--- config.mk ---
export PLATFORM = asap7
export DESIGN_NAME = thermocouple_scanner
export DESIGN_NICKNAME = d
export VERILOG_FILES = /design/src/rtl/thermocouple_scanner.sv
export SDC_FILE = /design/constraint.sdc
export NUM_CORES = 1
export LEC_CHECK = 0
export BUFFER_PORTS_ARGS = -buffer_cell BUFx4_ASAP7_75t_R
export CAP_MARGIN = 5
export CORE_UTILIZATION = 55
export CORNER = TC
export DETAILED_ROUTE_END_ITERATION = 8
export PLACE_DENSITY = 0.82
export SKIP_LAST_GASP = 1
export SYNTH_ARGS = -nofsm -noshare
export SYNTH_HDL_FRONTEND = slang
export SYNTH_SLANG_ARGS = --single-unit
--- constraint.sdc ---
# times in ps, capacitances in fF
create_clock -name clk -period 360 [get_ports clk]
set_clock_uncertainty 15 [all_clocks]
set_input_delay 54 -clock clk [delete_from_list [all_inputs] [get_ports clk]]
set_output_delay 54 -clock clk [all_outputs]
set_load 2 [all_outputs]
--- src/rtl/thermocouple_scanner.sv ---
// Multi-channel MAX31855-style poller: after a power-up delay it walks the enabled channels
// through a shared SPI master, unpacking each 32-bit reply into per-channel fields.
module thermocouple_scanner #(
    parameter int unsigned NCH            = 4,
    parameter int unsigned STARTUP_CYCLES = 3000,
    parameter int unsigned PERIOD_CYCLES  = 1000,
    parameter int unsigned TIMEOUT_CYCLES = 64,
    parameter int unsigned CBITS          = 12,
    localparam int unsigned CW            = (NCH > 1) ? $clog2(NCH) : 1
) (
    input  logic              clk,
    input  logic              rst,
    input  logic [NCH-1:0]    ch_enable,
    input  logic              spi_not_busy,
    input  logic [31:0]       spi_rx_data,
    output logic              spi_ena,
    output logic [CW-1:0]     spi_sel,
    output logic [14*NCH-1:0] tc_temp_data,
    output logic [12*NCH-1:0] junction_temp_data,
    output logic [4*NCH-1:0]  fault_bits,
    output logic [NCH-1:0]    valid,
    output logic [NCH-1:0]    timeout_err,
    output logic              scan_done
);

    typedef enum logic [2:0] {
        StStartup = 3'd0,
        StReq     = 3'd1,
        StBusy    = 3'd2,
        StCapture = 3'd3,
        StPeriod  = 3'd4
    } state_e;

    localparam logic [CBITS-1:0] StartupLast = CBITS'(STARTUP_CYCLES);
    localparam logic [CBITS-1:0] PeriodLast  = CBITS'(PERIOD_CYCLES);
    localparam logic [CBITS-1:0] TimeoutLast = CBITS'(TIMEOUT_CYCLES - 1);

    state_e              state_q, state_d;
    logic [CBITS-1:0]    cnt_q, cnt_d;
    logic [CW-1:0]       ch_q, ch_d;
    logic [NCH-1:0]      mask_q, mask_d;
    logic                spi_ena_q, spi_ena_d;
    logic                scan_done_q, scan_done_d;
    logic [14*NCH-1:0]   tc_q, tc_d;
    logic [12*NCH-1:0]   jt_q, jt_d;
    logic [4*NCH-1:0]    fault_q, fault_d;
    logic [NCH-1:0]      valid_q, valid_d;
    logic [NCH-1:0]      tout_q, tout_d;

    logic                capture, timeout, start_scan;
    logic                nxt_found, low_found;
    logic [CW-1:0]       nxt_ch, low_ch;

    // Next enabled channel above the current one, from the mask latched at scan start.
    always_comb begin
        nxt_found = 1'b0;
        nxt_ch    = '0;
        for (int i = int'(NCH) - 1; i >= 0; i--) begin
            if (mask_q[i] && (i > int'(ch_q))) begin
                nxt_found = 1'b1;
                nxt_ch    = CW'(i);
            end
        end
    end

    // Lowest enabled channel of the live enable vector, used when a new scan starts.
    always_comb begin
        low_found = 1'b0;
        low_ch    = '0;
        for (int i = int'(NCH) - 1; i >= 0; i--) begin
            if (ch_enable[i]) begin
                low_found = 1'b1;
                low_ch    = CW'(i);
            end
        end
    end

    always_comb begin
        state_d     = state_q;
        cnt_d       = cnt_q;
        ch_d        = ch_q;
        mask_d      = mask_q;
        spi_ena_d   = 1'b0;
        scan_done_d = 1'b0;
        tc_d        = tc_q;
        jt_d        = jt_q;
        fault_d     = fault_q;
        valid_d     = valid_q;
        tout_d      = tout_q;
        capture     = 1'b0;
        timeout     = 1'b0;
        start_scan  = 1'b0;

        case (state_q)
            StStartup: begin
                if (cnt_q < StartupLast) begin
                    cnt_d = cnt_q + CBITS'(1);
                end else begin
                    start_scan = 1'b1;
                end
            end
            StReq: begin
                cnt_d = cnt_q + CBITS'(1);
                if (!spi_not_busy) begin
                    state_d = StBusy;
                end else if (cnt_q >= TimeoutLast) begin
                    timeout = 1'b1;
                end else begin
                    spi_ena_d = 1'b1;
                end
            end
            StBusy: begin
                cnt_d = cnt_q + CBITS'(1);
                // The handshake edge takes priority over an expiring timeout.
                if (spi_not_busy) begin
                    state_d = StCapture;
                end else if (cnt_q >= TimeoutLast) begin
                    timeout = 1'b1;
                end
            end
            StCapture: begin
                capture = 1'b1;
            end
            StPeriod: begin
                if (cnt_q < PeriodLast) begin
                    cnt_d = cnt_q + CBITS'(1);
                end else begin
                    start_scan = 1'b1;
                end
            end
            default: begin
                state_d = StPeriod;
                cnt_d   = '0;
            end
        endcase

        for (int i = 0; i < int'(NCH); i++) begin
            if (ch_q == CW'(i)) begin
                if (capture) begin
                    tc_d[i*14 +: 14]   = spi_rx_data[31:18];
                    jt_d[i*12 +: 12]   = spi_rx_data[15:4];
                    fault_d[i*4 +: 4]  = {spi_rx_data[16], spi_rx_data[2:0]};
                    valid_d[i]         = 1'b1;
                    tout_d[i]          = 1'b0;
                end
                if (timeout) begin
                    valid_d[i] = 1'b0;
                    tout_d[i]  = 1'b1;
                end
            end
        end

        if (capture || timeout) begin
            cnt_d = '0;
            if (nxt_found) begin
                ch_d    = nxt_ch;
                state_d = StReq;
            end else begin
                state_d     = StPeriod;
                scan_done_d = 1'b1;
            end
        end

        if (start_scan) begin
            cnt_d  = '0;
            mask_d = ch_enable;
            if (low_found) begin
                ch_d    = low_ch;
                state_d = StReq;
            end else begin
                state_d     = StPeriod;
                scan_done_d = 1'b1;
            end
        end
    end

    always_ff @(posedge clk) begin
        if (rst) begin
            state_q     <= StStartup;
            cnt_q       <= '0;
            ch_q        <= '0;
            mask_q      <= '0;
            spi_ena_q   <= 1'b0;
            scan_done_q <= 1'b0;
            tc_q        <= '0;
            jt_q        <= '0;
            fault_q     <= '0;
            valid_q     <= '0;
            tout_q      <= '0;
        end else begin
            state_q     <= state_d;
            cnt_q       <= cnt_d;
            ch_q        <= ch_d;
            mask_q      <= mask_d;
            spi_ena_q   <= spi_ena_d;
            scan_done_q <= scan_done_d;
            tc_q        <= tc_d;
            jt_q        <= jt_d;
            fault_q     <= fault_d;
            valid_q     <= valid_d;
            tout_q      <= tout_d;
        end
    end

    assign spi_ena            = spi_ena_q;
    assign spi_sel            = ch_q;
    assign tc_temp_data       = tc_q;
    assign junction_temp_data = jt_q;
    assign fault_bits         = fault_q;
    assign valid              = valid_q;
    assign timeout_err        = tout_q;
    assign scan_done          = scan_done_q;

endmodule

--- asap7_excerpts/config.mk ---
# From asap7/config.mk (excerpt)
# The design's config.mk overrides what is set with ?=.
export DONT_USE_CELLS          = *x1p*_ASAP7* *xp*_ASAP7*
export DONT_USE_CELLS          += SDF* ICG*
export PLACE_DENSITY ?= 0.60
export MIN_ROUTING_LAYER       ?= M2
export MIN_CLK_ROUTING_LAYER   ?= M4
export MAX_ROUTING_LAYER       ?= M7
--- asap7_excerpts/tech.lef ---
# From asap7/lef/asap7_tech_1x_201209.lef (excerpt)
LAYER M2
  TYPE ROUTING ;
  DIRECTION HORIZONTAL ;
  WIDTH 0.018 ;
  PITCH 0.045 0.036 ;
END M2
LAYER M3
  TYPE ROUTING ;
  DIRECTION VERTICAL ;
  PITCH 0.036 ;
  WIDTH 0.018 ;
END M3
LAYER M4
  TYPE ROUTING ;
  DIRECTION HORIZONTAL ;
  PITCH 0.048 ;
  WIDTH 0.024 ;
END M4
LAYER M5
  TYPE ROUTING ;
  DIRECTION VERTICAL ;
  PITCH 0.048 ;
  WIDTH 0.024 ;
END M5
LAYER M6
  TYPE ROUTING ;
  DIRECTION HORIZONTAL ;
  PITCH 0.064 ;
  WIDTH 0.032 ;
END M6
LAYER M7
  TYPE ROUTING ;
  DIRECTION VERTICAL ;
  PITCH 0.064 ;
  WIDTH 0.032 ;
  TYPE ROUTING ;
  DIRECTION VERTICAL ;
END M7
# From asap7/lef/asap7sc7p5t_28_R_1x_220121a.lef (excerpt)
SITE asap7sc7p5t
  CLASS CORE ;
  SIZE 0.054 BY 0.270 ;
END asap7sc7p5t
--- asap7_excerpts/setRC.tcl ---
# From asap7/setRC.tcl (excerpt)
# Resistance in kohm and capacitance in fF, per um of wire. Final timing uses extracted values instead.
set_layer_rc -layer M2 -resistance 4.62311E-02 -capacitance 1.84542E-01
set_layer_rc -layer M3 -resistance 3.63251E-02 -capacitance 1.53955E-01
set_layer_rc -layer M4 -resistance 2.03083E-02 -capacitance 1.89434E-01
set_layer_rc -layer M5 -resistance 1.93005E-02 -capacitance 1.71593E-01
set_layer_rc -layer M6 -resistance 1.18619E-02 -capacitance 1.76146E-01
set_layer_rc -layer M7 -resistance 1.25311E-02 -capacitance 1.47030E-01
set_wire_rc -signal -resistance 3.23151E-02 -capacitance 1.73323E-01
set_wire_rc -clock -resistance 5.13971E-02 -capacitance 1.44549E-01
--- asap7_excerpts/cells.lib ---
/* An excerpt, not the whole library; the values are those that the flow read. It holds, for a
   selection of cell families, the type with the most instances after synthesis of the first run. It
   also covers part of the worst setup path after synthesis of the first run. Some of that path's
   arcs have their delay table, in full. Of an arc's conditions, only those that set its delay on
   the path are kept. The other tables are samples, cut to their first index points. All files have
   the units and conditions of the first. Everything else is left out. */
/* asap7/lib/NLDM/asap7sc7p5t_INVBUF_RVT_TT_nldm_220122.lib.gz */
library (asap7sc7p5t_INVBUF_RVT_TT_nldm_211120) {
  delay_model : table_lookup;
  capacitive_load_unit (1,ff);
  leakage_power_unit : "1pW";
  time_unit : "1ps";
  voltage_unit : "1V";
  nom_temperature : 25;
  nom_voltage : 0.7;
  operating_conditions (PVT_0P7V_25C) {
    process : 1;
    temperature : 25;
    voltage : 0.7;
  }
  lu_table_template (delay_template_7x7_x1) {
    variable_1 : input_net_transition;
    variable_2 : total_output_net_capacitance;
  }
  cell (BUFx2_ASAP7_75t_R) {
    area : 0.0729;
    pin (Y) {
      direction : output;
      function : "A";
      timing () {
        related_pin : "A";
        timing_sense : positive_unate;
        timing_type : combinational;
        cell_fall (delay_template_7x7_x1) {
          index_1 ("5, 10, 20, 40, 80, 160, 320");
          index_2 ("1.44, 2.88, 5.76, 11.52, 23.04, 46.08, 92.16");
          values ( \
            "18.469, 21.5177, 26.7805, 36.4587, 55.2937, 92.8053, 167.651", \
            "20.1543, 23.2247, 28.4881, 38.1668, 57.0363, 94.5265, 169.396", \
            "23.8343, 26.8191, 32.0155, 41.7962, 60.6564, 98.2173, 173.081", \
            "30.2713, 33.4216, 38.7057, 48.4234, 67.1997, 104.667, 179.54", \
            "39.1506, 42.5447, 48.1008, 57.9234, 76.8625, 114.324, 189.127", \
            "51.4428, 55.2048, 61.1634, 71.2342, 90.1515, 127.804, 202.553", \
            "67.8243, 72.1925, 78.8022, 89.4095, 108.375, 145.638, 220.33" \
          );
        }
      }
    }
    pin (A) {
      direction : input;
      capacitance : 0.534279;
    }
  }
  cell (INVx1_ASAP7_75t_R) {
    area : 0.04374;
    leakage_power () {
      value : 51.1588;
    }
    pin (Y) {
      direction : output;
      function : "!A";
    }
    pin (A) {
      direction : input;
      capacitance : 0.619928;
    }
  }
}
/* asap7/lib/NLDM/asap7sc7p5t_OA_RVT_TT_nldm_211120.lib.gz */
library (asap7sc7p5t_OA_RVT_TT_nldm_211120) {
  lu_table_template (delay_template_7x7_x1) {
    variable_1 : input_net_transition;
    variable_2 : total_output_net_capacitance;
  }
  cell (OA211x2_ASAP7_75t_R) {
    area : 0.11664;
    leakage_power () {
      value : 158.446;
    }
    pin (Y) {
      direction : output;
      function : "(A1 * B * C) + (A2 * B * C)";
      timing () {
        related_pin : "B";
        timing_sense : positive_unate;
        timing_type : combinational;
        when : "(A1 * !A2 * C)";
        cell_rise (delay_template_7x7_x1) {
          index_1 ("5, 10, 20, 40, 80, 160, 320");
          index_2 ("1.44, 2.88, 5.76, 11.52, 23.04, 46.08, 92.16");
          values ( \
            "26.8818, 31.0281, 37.9467, 50.1632, 73.3095, 118.95, 209.947", \
            "28.1596, 32.3016, 39.224, 51.4423, 74.5994, 120.24, 211.237", \
            "30.5514, 34.6914, 41.607, 53.8302, 76.9886, 122.632, 213.629", \
            "35.2752, 39.3389, 46.2939, 58.5393, 81.6918, 127.335, 218.341", \
            "41.9264, 46.1961, 53.2508, 65.6439, 88.9359, 134.556, 225.561", \
            "51.2386, 55.7007, 62.8966, 75.3575, 98.6888, 144.629, 235.633", \
            "61.6495, 66.6284, 74.2375, 86.9493, 110.284, 155.894, 247.075" \
          );
        }
      }
    }
    pin (A1) {
      direction : input;
      capacitance : 0.488092;
    }
    pin (A2) {
      direction : input;
      capacitance : 0.516908;
    }
    pin (B) {
      direction : input;
      capacitance : 0.393812;
    }
    pin (C) {
      direction : input;
      capacitance : 0.404454;
    }
  }
}
/* asap7/lib/NLDM/asap7sc7p5t_SEQ_RVT_TT_nldm_220123.lib */
library (asap7sc7p5t_SEQ_RVT_TT_nldm_220123) {
  power_lut_template (passive_power_template_7x1) {
    variable_1 : input_transition_time;
  }
  cell (DFFHQNx1_ASAP7_75t_R) {
    area : 0.2916;
    leakage_power () {
      value : 229.737;
    }
    pin (QN) {
      direction : output;
      function : "IQN";
    }
    pin (CLK) {
      direction : input;
      capacitance : 0.474736;
      internal_power () {
        when : "(!D * !QN)";
        fall_power (passive_power_template_7x1) {
          index_1 ("5, 10, 20");
          values ( \
            "0.573837, 0.570405, 0.564506" \
          );
        }
      }
    }
    pin (D) {
      direction : input;
      capacitance : 0.558822;
    }
    ff (IQN,IQNN) {
      clocked_on : "CLK";
      next_state : "!D";
    }
  }
}
/* asap7/lib/NLDM/asap7sc7p5t_SIMPLE_RVT_TT_nldm_211120.lib.gz */
library (asap7sc7p5t_SIMPLE_RVT_TT_nldm_211120) {
  lu_table_template (delay_template_7x7_x1) {
    variable_1 : input_net_transition;
    variable_2 : total_output_net_capacitance;
  }
  cell (OR2x2_ASAP7_75t_R) {
    area : 0.08748;
    pin (Y) {
      direction : output;
      function : "(A) + (B)";
      timing () {
        related_pin : "A";
        timing_sense : positive_unate;
        timing_type : combinational;
        cell_fall (delay_template_7x7_x1) {
          index_1 ("5, 10, 20, 40, 80, 160, 320");
          index_2 ("1.44, 2.88, 5.76, 11.52, 23.04, 46.08, 92.16");
          values ( \
            "23.2918, 26.7255, 32.4017, 42.4112, 61.4513, 99.0137, 173.956", \
            "24.6665, 28.09, 33.7801, 43.8243, 62.8844, 100.444, 175.38", \
            "27.2694, 30.695, 36.3814, 46.4346, 65.4767, 103.042, 177.969", \
            "31.9169, 35.3714, 41.1203, 51.1075, 70.1353, 107.706, 182.579", \
            "38.7276, 42.3863, 48.3044, 58.5858, 77.6791, 115.239, 190.132", \
            "48.0485, 51.9842, 58.2556, 68.774, 88.0652, 125.72, 200.74", \
            "60.8858, 65.2665, 72.0401, 82.9915, 102.564, 140.017, 214.952" \
          );
        }
      }
    }
    pin (A) {
      direction : input;
      capacitance : 0.506717;
    }
    pin (B) {
      direction : input;
      capacitance : 0.520764;
    }
  }
}
---- Word-level counts from Yosys, hierarchy flattened ----
Cells that the tools add are included.
storage, ports and cells
  bits in registers ....................... 151
  input port bits ......................... 39
  output and inout bits ................... 132
  word-level logic and storage cells ...... 114
operators by class
  add/subtract/negate cells ............... 1
  magnitude comparators ................... 6
  eq/ne operators ......................... 12
  muxes and demuxes ....................... 45
  bitwise operators ....................... 3
  reduce and logical (&&, ||, !) cells .... 21
operators by type and width
  kind                                                                            count
  12-bit one-hot mux with 4 select lines                                          1
  12-bit 2-to-1 mux                                                               2
  1-bit 2-to-1 mux                                                                22
  2-bit 2-to-1 mux                                                                11
  3-bit 2-to-1 mux                                                                6
  2-bit AND reduction                                                             8
  12-bit by 1-bit adder with 12-bit output, second input constant                 1
  12-bit by 6-bit >= comparator with 1-bit output, second input constant          1
  12-bit by 10-bit less-than comparator with 1-bit output, second input constant  1
  12-bit less-than comparator, second input constant                              1
  3-bit one-hot mux with 3 select lines                                           1
  3-bit OR reduction                                                              3
  4-bit inequality test, second input constant                                    2
  3-bit by 2-bit == test with 1-bit output, second input constant                 2
  3-bit AND reduction                                                             2
  2-bit == test, second input constant                                            2
  2-bit > comparator, first input constant                                        2
  2-bit inequality test, second input constant                                    2
  1-bit one-hot mux with 2 select lines                                           2
  3-bit by 1-bit == test with 1-bit output, second input constant                 1
  3-bit == test, second input constant                                            1
  1-bit logical AND                                                               3
  3-bit logical NOT                                                               1
  3-bit by 1-bit inequality test with 1-bit output, second input constant         1
  other kinds (7)                                                                 9

---- Longest topological paths before layout ----
Gate-level depths: netlist of the first run.
  word-level depth ........................ 9
  gate-level depth with buffers ........... 8
  gate-level depth less buffers ........... 6

---- Least setup slack after synthesis of the first run ----
No wires, ideal clock.
  path type ............................... reg-to-reg
  start point ............................. register state_q[2]
  end point ............................... register valid_q[0] (netlist: valid[0])
  setup time .............................. 20.2 ps
  data arrival time ....................... 272.4 ps
  required time ........................... 324.8 ps
  slack ................................... 52.5 ps
  cell stages (with the launch flop) ...... 8
  path buffers ............................ 2
  period minus slack after synthesis ...... 307.5 ps
  cell sequence ........................... DFFHQNx1 -> INVx4 -> OR3x1 -> OR2x2 -> BUFx2 -> BUFx2 -> NAND2x1 -> OA211x2
between the ends
  word-level cells in the longest chain between the ends .. 4
  elaborated cells on any way between the ends .. 8
  those cells by class .................... 3 x eq/ne; 3 x mux; 2 x reduce/logical
RTL lines
  what                                                                                                  line  source
  from (decl)                                                                                           38    state_e state_q, state_d;
  from (signal assigned)                                                                                179   state_q <= StStartup;
  from (signal assigned)                                                                                191   state_q <= state_d;
  3-bit by 2-bit == test with 1-bit output or 3-bit by 1-bit == test with 1-bit output (tied branches)  94    case (state_q)
  1-bit one-hot mux with 2 select lines or 1-bit 2-to-1 mux (tied branches)                             94
  2-bit nonzero test (no source line)                                                                   -
  2-bit AND reduction (no source line)                                                                  -
  to (signal assigned)                                                                                  200   valid_q <= valid_d;
  to (decl)                                                                                             47    logic [NCH-1:0] valid_q, valid_d;
Several ways; a longest one is shown, not always the timed one.
A chain may end at the register's enable or synchronous reset.

---- Worst setup path after layout of the first run ----
  start point ............................. register state_q[2]
  end point ............................... register cnt_q[8]
between the ends
  word-level cells in the longest chain between the ends .. 4
  elaborated cells on any way between the ends .. 16
  those cells by class .................... 6 x eq/ne; 4 x mux; 1 x bitwise; 5 x reduce/logical
RTL lines
  what                                                                                                  line  source
  3-bit by 2-bit == test with 1-bit output or 3-bit by 1-bit == test with 1-bit output (tied branches)  94
  1-bit one-hot mux with 2 select lines or 1-bit 2-to-1 mux (tied branches)                             94
  1-bit logical OR                                                                                      153   if (capture || timeout) begin
  3-bit OR reduction (no source line)                                                                   -
  to (signal assigned)                                                                                  192   cnt_q <= cnt_d;
  to (decl)                                                                                             39    logic [CBITS-1:0] cnt_q, cnt_d;
Several ways; a longest one is shown, not always the timed one.

---- Cells and area after synthesis of the first run, for the excerpt's cell types ----
instances and area
  library cell      count  area of all instances (um2)
  DFFHQNx1          150    43.740
  INVx1             147    6.430
  OA211x2           128    14.930
  BUFx2             42     3.062
  OR2x2             5      0.437
  other types (31)  241    23.532
  total             713    92.131

---- Slew, load and delay along the worst setup path after synthesis of the first run ----
No wires, ideal clock.
start of the path
  path type ............................... reg-to-reg
  clock arrival at the launching flip-flop .. 0.0 ps
arc by arc
  library cell  arc        transitions   input slew (ps)  fanout  load (fF)  arc delay (ps)  output arrival (ps)
  DFFHQNx1      CLK to QN  rise to rise  0.0              7       6.39       73.8            73.8
  INVx4         A to Y     rise to fall  66.0             7       4.33       18.1            92.0
  OR3x1         C to Y     fall to fall  20.8             7       4.06       45.0            137.0
  OR2x2         A to Y     fall to fall  33.6             1       0.53       28.3            165.3
  BUFx2         A to Y     fall to fall  8.7              8       4.64       26.0            191.3
  BUFx2         A to Y     fall to fall  20.0             10      9.90       39.1            230.3
  NAND2x1       B to Y     fall to rise  37.2             1       0.39       15.1            245.4
  OA211x2       B to Y     rise to rise  15.7             1       0.56       27.0            272.4
at the end point
  data arrival time ....................... 272.4 ps
  required time ........................... 324.8 ps
  slack ................................... 52.5 ps

==> results of run 1 <==
[Yosys cell counts (3+ instances only)]
master | instances | area share [%]
NAND2x1 | 104 | 9.9
OA21x2 | 5 | 0.55
AO32x1 | 4 | 0.51
OR4x1 | 3 | 0.33
OA211x2 | 128 | 16
AND3x1 | 11 | 1.0
AND2x2 | 15 | 1.4
OR2x2 | 5 | 0.47
OR3x1 | 14 | 1.3
AO221x1 | 3 | 0.47
BUFx2 | 42 | 3.3
BUFx6f | 3 | 0.47
BUFx3 | 6 | 0.57
XOR2x2 | 3 | 0.52
AO21x1 | 37 | 3.5
INVx1 | 147 | 7.0
OAI21x1 | 6 | 0.76
DFFHQNx1 | 150 | 47
AOI211x1 | 3 | 0.57
[final cells by class]
cell class                      count  share of cell area, %
Sequential cell                   150                   36.7
Multi-Input combinational cell    364                   31.7
Inverter                          148                   5.47
Timing Repair Buffer              221                   18.2
Tap cell                           94                   2.30
Clock buffer                       22                   4.19
Clock inverter                     10                   1.48
[power by group through the flow]
stage / Clock [W] / Sequential [W] / Combinational [W]
finish: 0.000530 / 0.000496 / 0.0000322
global route: 0.000548 / 0.000495 / 0.0000334
CTS: 0.000533 / 0.000496 / 0.0000319
detailed placement: 0 / 0.000513 / 0.0000256
global placement: 0 / 0.000513 / 0.0000252
floorplan: 0 / 0.000513 / 0.0000103
[metrics by stage]
| stage | setup WS [ps] | hold slack, ps |
|---|---|---|
| 2_1_floorplan | 52.5 | 41.7 |
| 3_3_place_gp | 31.9 | 43.7 |
| 3_5_place_dp | 25.8 | 45.0 |
| 4_1_cts | 27.9 | 7.13 |
| 5_1_grt | 19.2 | 5.36 |
| 6_report | 25.4 | 9.48 |
[sequential cells by signal (all words and copies together) (netlist names)]
register / flops
spi_sel: 2
tc_temp_data: 56
valid: 4
junction_temp_data: 48
cnt_q: 12
spi_ena: 1
state_q: 3
fault_bits: 16
scan_done: 1
timeout_err: 4
mask_q: 3
[critical path, cell delays in order (launching register included)]
cell      delay [ps]
DFFHQNx1          69
BUFx3             32
AND4x2            41
AO221x1           58
OR3x2             36
AND5x1            41
OA211x2           27
[how the worst max path moves through the flow]
stage / from / end / slack, ps / cells past startpoint
3_5_place_dp: state_q[2]$_SDFFE_PP0P_ / cnt_q[8]$_SDFFE_PP0P_ / 26 / 6
5_1_grt: state_q[2]$_SDFFE_PP0P_ / cnt_q[8]$_SDFFE_PP0P_ / 19 / 6
3_3_place_gp: state_q[2]$_SDFFE_PP0P_ / cnt_q[8]$_SDFFE_PP0P_ / 32 / 6
6_report: state_q[2]$_SDFFE_PP0P_ / cnt_q[8]$_SDFFE_PP0P_ / 25 / 6
2_1_floorplan: state_q[2]$_SDFFE_PP0P_ / valid[0]$_SDFFE_PP0P_ / 52 / 7
4_1_cts: state_q[2]$_SDFFE_PP0P_ / cnt_q[8]$_SDFFE_PP0P_ / 28 / 6
[repair_timing]
action / in CTS / in global routing
hold endpoints to repair: 126 / 0
hold buffers: 34 / 0
setup endpoints to repair: 0 / 0
setup buffers: 0 / 0
[cells by family (layout without fill, tap and decap cells)]
kind of cell    count (synthesis)  in the layout  share of synthesized area [%]
simple gates                  163            163                           15.9
fa+ha+maj                       1              1                          0.158
xor+xnor                        5              5                          0.870
compound gates                195            195                           24.2
buf+inv                       199            401                           11.4
flops                         150            150                           47.5
[per-layer routing]
| metal | vias up | global-route usage (%) | routed length, µm |
|---|---|---|---|
| M2 | 3701 | 24.0 | 718 |
| M7 | - | 0 | 0 |
| M6 | 0 | 0 | 0 |
| M1 | 2724 | - | - |
| M3 | 505 | 21.1 | 959 |
| M4 | 99 | 4.30 | 232 |
| M5 | 0 | 3.60 | 81 |
==> metrics.txt, run 1 <==
worst hold path startpoint=ch_enable[1]; vias in the first global route=6492; max_cap viols=0; most common cell after layout, fill and taps aside=BUFx4; I/O pin count=171; worst vdd ir=4160 µV; fin util=72.9%; setup TNS=0 ps; GP Congestion=0.584; R2R setup slack=25 ps; Synth Instances=713; site row count=47; reg-to-reg endpoint=cnt_q[8]$_SDFFE_PP0P_; DRT Pass-1 Iters=4; Tmin final=335 ps; Worst Hold End=spi_sel[1]$_SDFF_PP0_; Die ar.=223 µm²; Min-Delay Path Class=input pin to flip-flop; Post-Place Cells=943; Cell Pwr Density=8870 nW/µm²; multi-input logic area=37.8 µm²; Root Driver=BUFx4; f_max=2990 MHz; RSZ-0062 raised after global routing=no; Warnings, synthesis=1; clk slew on worst S/H paths=16 ps; Fill cells=751; Final Total Pwr=0.00106 W; internal power component=0.000824 W; register area=43.7 µm²; Starting DRT DRC Count=193; Die X=14.9 µm; layout cell share with drive strength beyond 1=46.3%; DR DRC count=0; Logic pwr share=3.0%; Critical Path End Type=flip-flop; syn_nets=752; IO Port Bufs=168; Slew Viols, Final=0; share of flip-flops with an asynchronous set or reset=0%; R2R depth=6; sequential cell area fraction in the yosys report=47.5%; DR vias=7029; Worst EP arrival=389 ps; layout overhead on the synthesized area=29.5%; Crit Path Category=flip-flop to flip-flop; sw frac=22.1%; PostCTS Resize Cnt=0; final setup vio count=0; Overall Global Routing Usage=10.8%; static leakage=138 nW; Vias per Instance=6.97; core area=164 µm²; Synth Register Bits=150; worst reg2reg path startpoint=state_q[2]$_SDFFE_PP0P_; global-route wire length before repair=3.17 mm; CTS tree=built; worst hold path depth=4; starting density of the core=56.3%; Clock Power Share=50.1%; final std cells w/o fill=1009; worst slew pin tran=127 ps; Placed Area=110 µm²; Post-Syn Area per Cell=0.129 µm²; largest net degree at the start of global routing=58; Clock Latency Late Sink=84 ps; height of the die=14.9 µm; Sink Count=150; hpwl dp=1.42 mm; gr ovfl total=0; H-tree level count=4; worst relative slew slack=60.4%; Num CTS Buffers=17; commonest cells after routing, fill and taps aside=BUFx4, DFFHQNx1, INVx1, OA211x2, NAND2x1; NetSw=0.000234 W; final instance area=119 µm²; post-synthesis cell type count=36; fin crit share=92.9%; Post-Synthesis Cell Area=92.1 µm²; Startpoint Class=flip-flop; routed len/inst=1.98 µm; status=complete, no violations; Post-DRT Antenna Nets=0; DRT Wirelength=1.99 mm; ant diodes=0; Seq pwr share=46.8%; critical path required time=414 ps; Bufs on Longest Clock Path=2; final hold vios=0; crit-path max FO=10; Nets=941; Top FF cell, synth=DFFHQNx1
Note: power is estimated with default switching activity, not from simulation.
==> run 2: changes to the inputs <==
Settings changed: CORE_UTILIZATION 55 to 49, PLACE_DENSITY 0.82 to 0.78.
Clock period 360 ps to 270 ps, I/O delays scaled along.
==> metrics.txt, run 2 (synthesis gave the netlist of run 1 again) <==
Cell Pwr Density=9450 nW/µm²; final hold vios=0; Overall Global Routing Usage=11.6%; Root Driver=BUFx4; H-tree level count=4; I/O pin count=171; Min-Delay Path Class=input pin to flip-flop; Fill cells=821; most common cell after layout, fill and taps aside=BUFx4; Starting DRT DRC Count=273; clk slew on worst S/H paths=16 ps; worst hold margin=6.75 ps; DRT Wirelength=2.40 mm; M3 WL=1.17 mm; Vias per Instance=6.82; Tmin final=308 ps; Die X=15.7 µm; layout cell share with drive strength beyond 1=60.1%; max reg flops=56; Worst EP arrival=362 ps; DRT Pass-1 Iters=4; slowest stage cell, crit path=DFFHQNx1; CP cell instances=OR3x1 > OAI21x1 > BUFx3 > AO32x1 > AND3x1 > AO221x1 > OA211x2; multi-input logic area=42.9 µm²; R2R setup slack=-38 ps; crit path from=cnt_q[7]$_SDFFE_PP0P_; RSZ-0062 raised after global routing=yes; final std cells w/o fill=1137; Die ar.=247 µm²; f_max=3250 MHz; hpwl dp=1.40 mm; WL M2=838 µm; CP endpoint=spi_sel[0]$_SDFF_PP0_; Clock Latency Late Sink=85 ps; Bufs on Longest Clock Path=2; gr ovfl total=0; starting density of the core=50.0%; max_cap viols=0; commonest cells after routing, fill and taps aside=BUFx4, DFFHQNx1, INVx1, OA211x2, BUFx2; register area=43.8 µm²; worst slew pin tran=193 ps; DR DRC count=0; Startpoint Class=flip-flop; Crit Path Category=flip-flop to flip-flop; Post-DRT Antenna Nets=0; height of the die=15.7 µm; vias in the first global route=7123; final setup vio count=117; fin crit share=114%; GP Congestion=0.544; global-route wire length before repair=3.68 mm; worst relative slew slack=39.6%; M4 WL=298 µm; worst reg2reg path startpoint=cnt_q[7]$_SDFFE_PP0P_; Setup WS post-layout=-37.8 ps; reg-to-reg endpoint=spi_sel[0]$_SDFF_PP0_; site row count=50; R2R depth=7; status=finished with violations; ant diodes=0; IO Port Bufs=168; Nets=1063; routed len/inst=2.11 µm; largest net degree at the start of global routing=95; CTS tree=built; violated checks=setup timing; DR vias=7757; Sink Count=150; CP max stage delay=64 ps; critical path required time=324 ps; Num CTS Buffers=17; Critical Path End Type=flip-flop; crit-path max FO=4; worst vdd ir=4590 µV; Post-Place Cells=986; dpl ws=-35.8 ps; core area=184 µm²; static leakage=178 nW; layout overhead on the synthesized area=48.3%; Slew Viols, Final=0
run 2: cell type report:
class | count | area share (%)
repair buffers | 340 | 26.0
flip-flops and latches | 150 | 32.0
clock inverters | 13 | 1.03
multi-input cells | 367 | 31.4
well taps | 100 | 2.13
inverters | 148 | 4.81
clock buffers | 19 | 2.60
run 2: layer usage:
layer | GRT usage [%] | vias up | part of all wire [%]
M4 | 4.49 | 112 | 12
M1 | - | 2974 | -
M3 | 23.4 | 555 | 49
M6 | 0 | 0 | 0
M5 | 2.92 | 0 | 4.0
M7 | 0 | - | 0
M2 | 25.9 | 4116 | 35
run 2: per-stage QoR:
step	utilization, %	instance area [µm²]	setup TNS, ps	power, W
after floorplan	-	96.1	-1439	0.000697
after global placement	63.0	116	-2614	0.000720
after detailed placement	63.0	116	-2924	0.000720
after CTS	72.5	134	-1183	0.00129
after global routing	74.1	137	-2590	0.00132
final	74.1	137	-1969	0.00129
run 2: timing repair:
| item | in CTS | in global routing |
|---|---|---|
| setup buffers | 21 | 12 |
| gates cloned | 19 | 3 |
| hold endpoints to repair | 128 | 4 |
| setup endpoints to repair | 149 | 150 |
| resized for setup | 78 | 49 |
| hold buffers | 70 | 1 |
| pin swaps | 25 | 32 |
run 2: power breakdown:
part	total [W]	leakage, nW	internal (W)	switching, W
Sequential	0.000661	33.0	0.000660	0.000000570
Clock	0.000576	6.68	0.000295	0.000281
Combinational	0.0000557	138	0.0000305	0.0000250
run 2: worst max-delay path: cells and delay by family (launching register included):
family,cells,cell delay [ps]
DFF,1,64
buffers and inverters,1,24
AOI/OAI and AO/OA,4,112
and+or+nand+nor,2,77
run 2: worst min path at each step:
stage                     startpoint                            end  slack, ps  depth (start not counted)
2_1_floorplan           ch_enable[0]          spi_sel[1]$_SDFF_PP0_         41                          2
3_3_place_gp   valid[2]$_SDFFE_PP0P_          valid[2]$_SDFFE_PP0P_         44                          1
3_5_place_dp   valid[1]$_SDFFE_PP0P_          valid[1]$_SDFFE_PP0P_         43                          1
4_1_cts              spi_rx_data[18]  tc_temp_data[28]$_SDFFE_PP0P_        0.3                          3
5_1_grt                 ch_enable[0]          spi_sel[1]$_SDFF_PP0_          3                          5
6_report                ch_enable[0]          spi_sel[1]$_SDFF_PP0_          7                          5
==> run 3: changes to the inputs <==
Settings changed: BUFFER_PORTS_ARGS -buffer_cell BUFx4_ASAP7_75t_R to -buffer_cell BUFx2_ASAP7_75t_R.
==> metrics.txt, run 3 (synthesis gave the netlist of run 1 again) <==
status=finished with violations; violated checks=setup timing; crit-path max FO=5; Worst EP arrival=358 ps; Post-DRT Antenna Nets=0; global-route wire length before repair=3.55 mm; CTS tree=built; Cell Pwr Density=11200 nW/µm²; most common cell after layout, fill and taps aside=BUFx2; final std cells w/o fill=1132; Crit Path Category=flip-flop to flip-flop; IO Port Bufs=168; layout cell share with drive strength beyond 1=59.7%; Root Driver=BUFx4; f_max=3300 MHz; core area=184 µm²; RSZ-0062 raised after global routing=yes; DR DRC count=0; worst slew pin tran=124 ps; Overall Global Routing Usage=11.2%; max_cap viols=0; critical path required time=324 ps; Critical Path End Type=flip-flop; DRT Wirelength=2.32 mm; final hold vios=0; hpwl dp=1.42 mm; largest net degree at the start of global routing=73; Sink Count=150; worst vdd ir=4330 µV; Fill cells=864; GP Congestion=0.555; starting density of the core=50.0%; static leakage=161 nW; Min-Delay Path Class=input pin to flip-flop; layout overhead on the synthesized area=42.9%; I/O pin count=171; Num CTS Buffers=17; Clock Latency Late Sink=84 ps; H-tree level count=4; final setup vio count=118; Tmin final=303 ps; DR vias=7666; gr ovfl total=0; Starting DRT DRC Count=146; Die X=15.7 µm; routed len/inst=2.05 µm; Setup WS post-layout=-33.3 ps; max reg flops=56; Nets=1058; fin crit share=112%; worst hold margin=3.29 ps; Post-Place Cells=994; commonest cells after routing, fill and taps aside=BUFx2, DFFHQNx1, INVx1, OA211x2, NAND2x2; Die ar.=247 µm²; Slew Viols, Final=0; Bufs on Longest Clock Path=2; dpl ws=-35.6 ps; site row count=50; ant diodes=0; worst relative slew slack=61.2%; Vias per Instance=6.77; clk slew on worst S/H paths=17 ps; DRT Pass-1 Iters=4; Startpoint Class=flip-flop; height of the die=15.7 µm; vias in the first global route=7200
[run 3: cell types whose count changed in the layout (fill, tap and decap cells not counted), moves of 4 or more]
cell | before | now
BUFx12f | 18 | 12
BUFx10 | 16 | 21
INVx3 | 6 | 2
BUFx24 | 0 | 4
BUFx4 | 172 | 3
BUFx2 | 72 | 236
BUFx3 | 58 | 64
[run 3: metal layers]
layer | vias up | wire, µm | global-route usage (%)
M1 | 2960 | - | -
M2 | 4086 | 847 | 24.7
M3 | 506 | 1150 | 22.9
M4 | 114 | 240 | 3.82
M5 | 0 | 87 | 2.98
M6 | 0 | 0 | 0
M7 | - | 0 | 0
[run 3: final cells by class]
class                      instances  area [µm²]  area share, %
tap                              100        2.92           2.21
timing repair buffer             336        29.4           22.3
clock inverter                     4       0.365          0.277
inverter                         148        6.56           4.98
sequential                       150        43.8           33.3
clock buffer                      28        6.24           4.74
multi-input combinational        366        42.4           32.2
[run 3: path summary, 6_finish.rpt]
path	from	endpoint	slack, ps	cells past startpoint
max	cnt_q[4]$_SDFFE_PP0P_	cnt_q[7]$_SDFFE_PP0P_	-33	7
min reg2reg	valid[1]$_SDFFE_PP0P_	valid[1]$_SDFFE_PP0P_	45	1
max reg2reg	cnt_q[4]$_SDFFE_PP0P_	cnt_q[7]$_SDFFE_PP0P_	-33	7
min	ch_enable[0]	spi_sel[1]$_SDFF_PP0_	3	5
[run 3: per-stage QoR]
stage / cell area [µm²] / setup TNS (ps) / utilization (%) / total power [W]
after global routing: 132 / -3132 / 71.4 / 0.00149
after floorplan: 96.1 / -1439 / - / 0.000697
after detailed placement: 112 / -3000 / 60.9 / 0.000715
final: 132 / -2532 / 71.4 / 0.00147
after CTS: 128 / -1990 / 69.5 / 0.00147
after global placement: 112 / -2751 / 60.9 / 0.000715
[run 3: power breakdown]
part	internal, W	switching, W
registers	0.000661	0.000000565
logic	0.0000254	0.0000248
clock network	0.000492	0.000268
total	0.00118	0.000293
[run 3: critical path, cell delays in order, from the launching register on]
cell	delay, ps
DFFHQNx1	66
AO211x2	38
OAI21x1	14
AO221x1	42
BUFx6f	24
OR3x1	35
XOR2x2	35
AND2x2	19
[run 3: timing repair]
item | in CTS | in global routing
endpoints found under the setup margin | 148 | 150
hold buffers | 68 | 0
hold endpoints to repair | 130 | 0
gates cloned | 11 | 3
resized for setup | 56 | 38
pin swaps | 28 | 22
setup buffers | 13 | 14
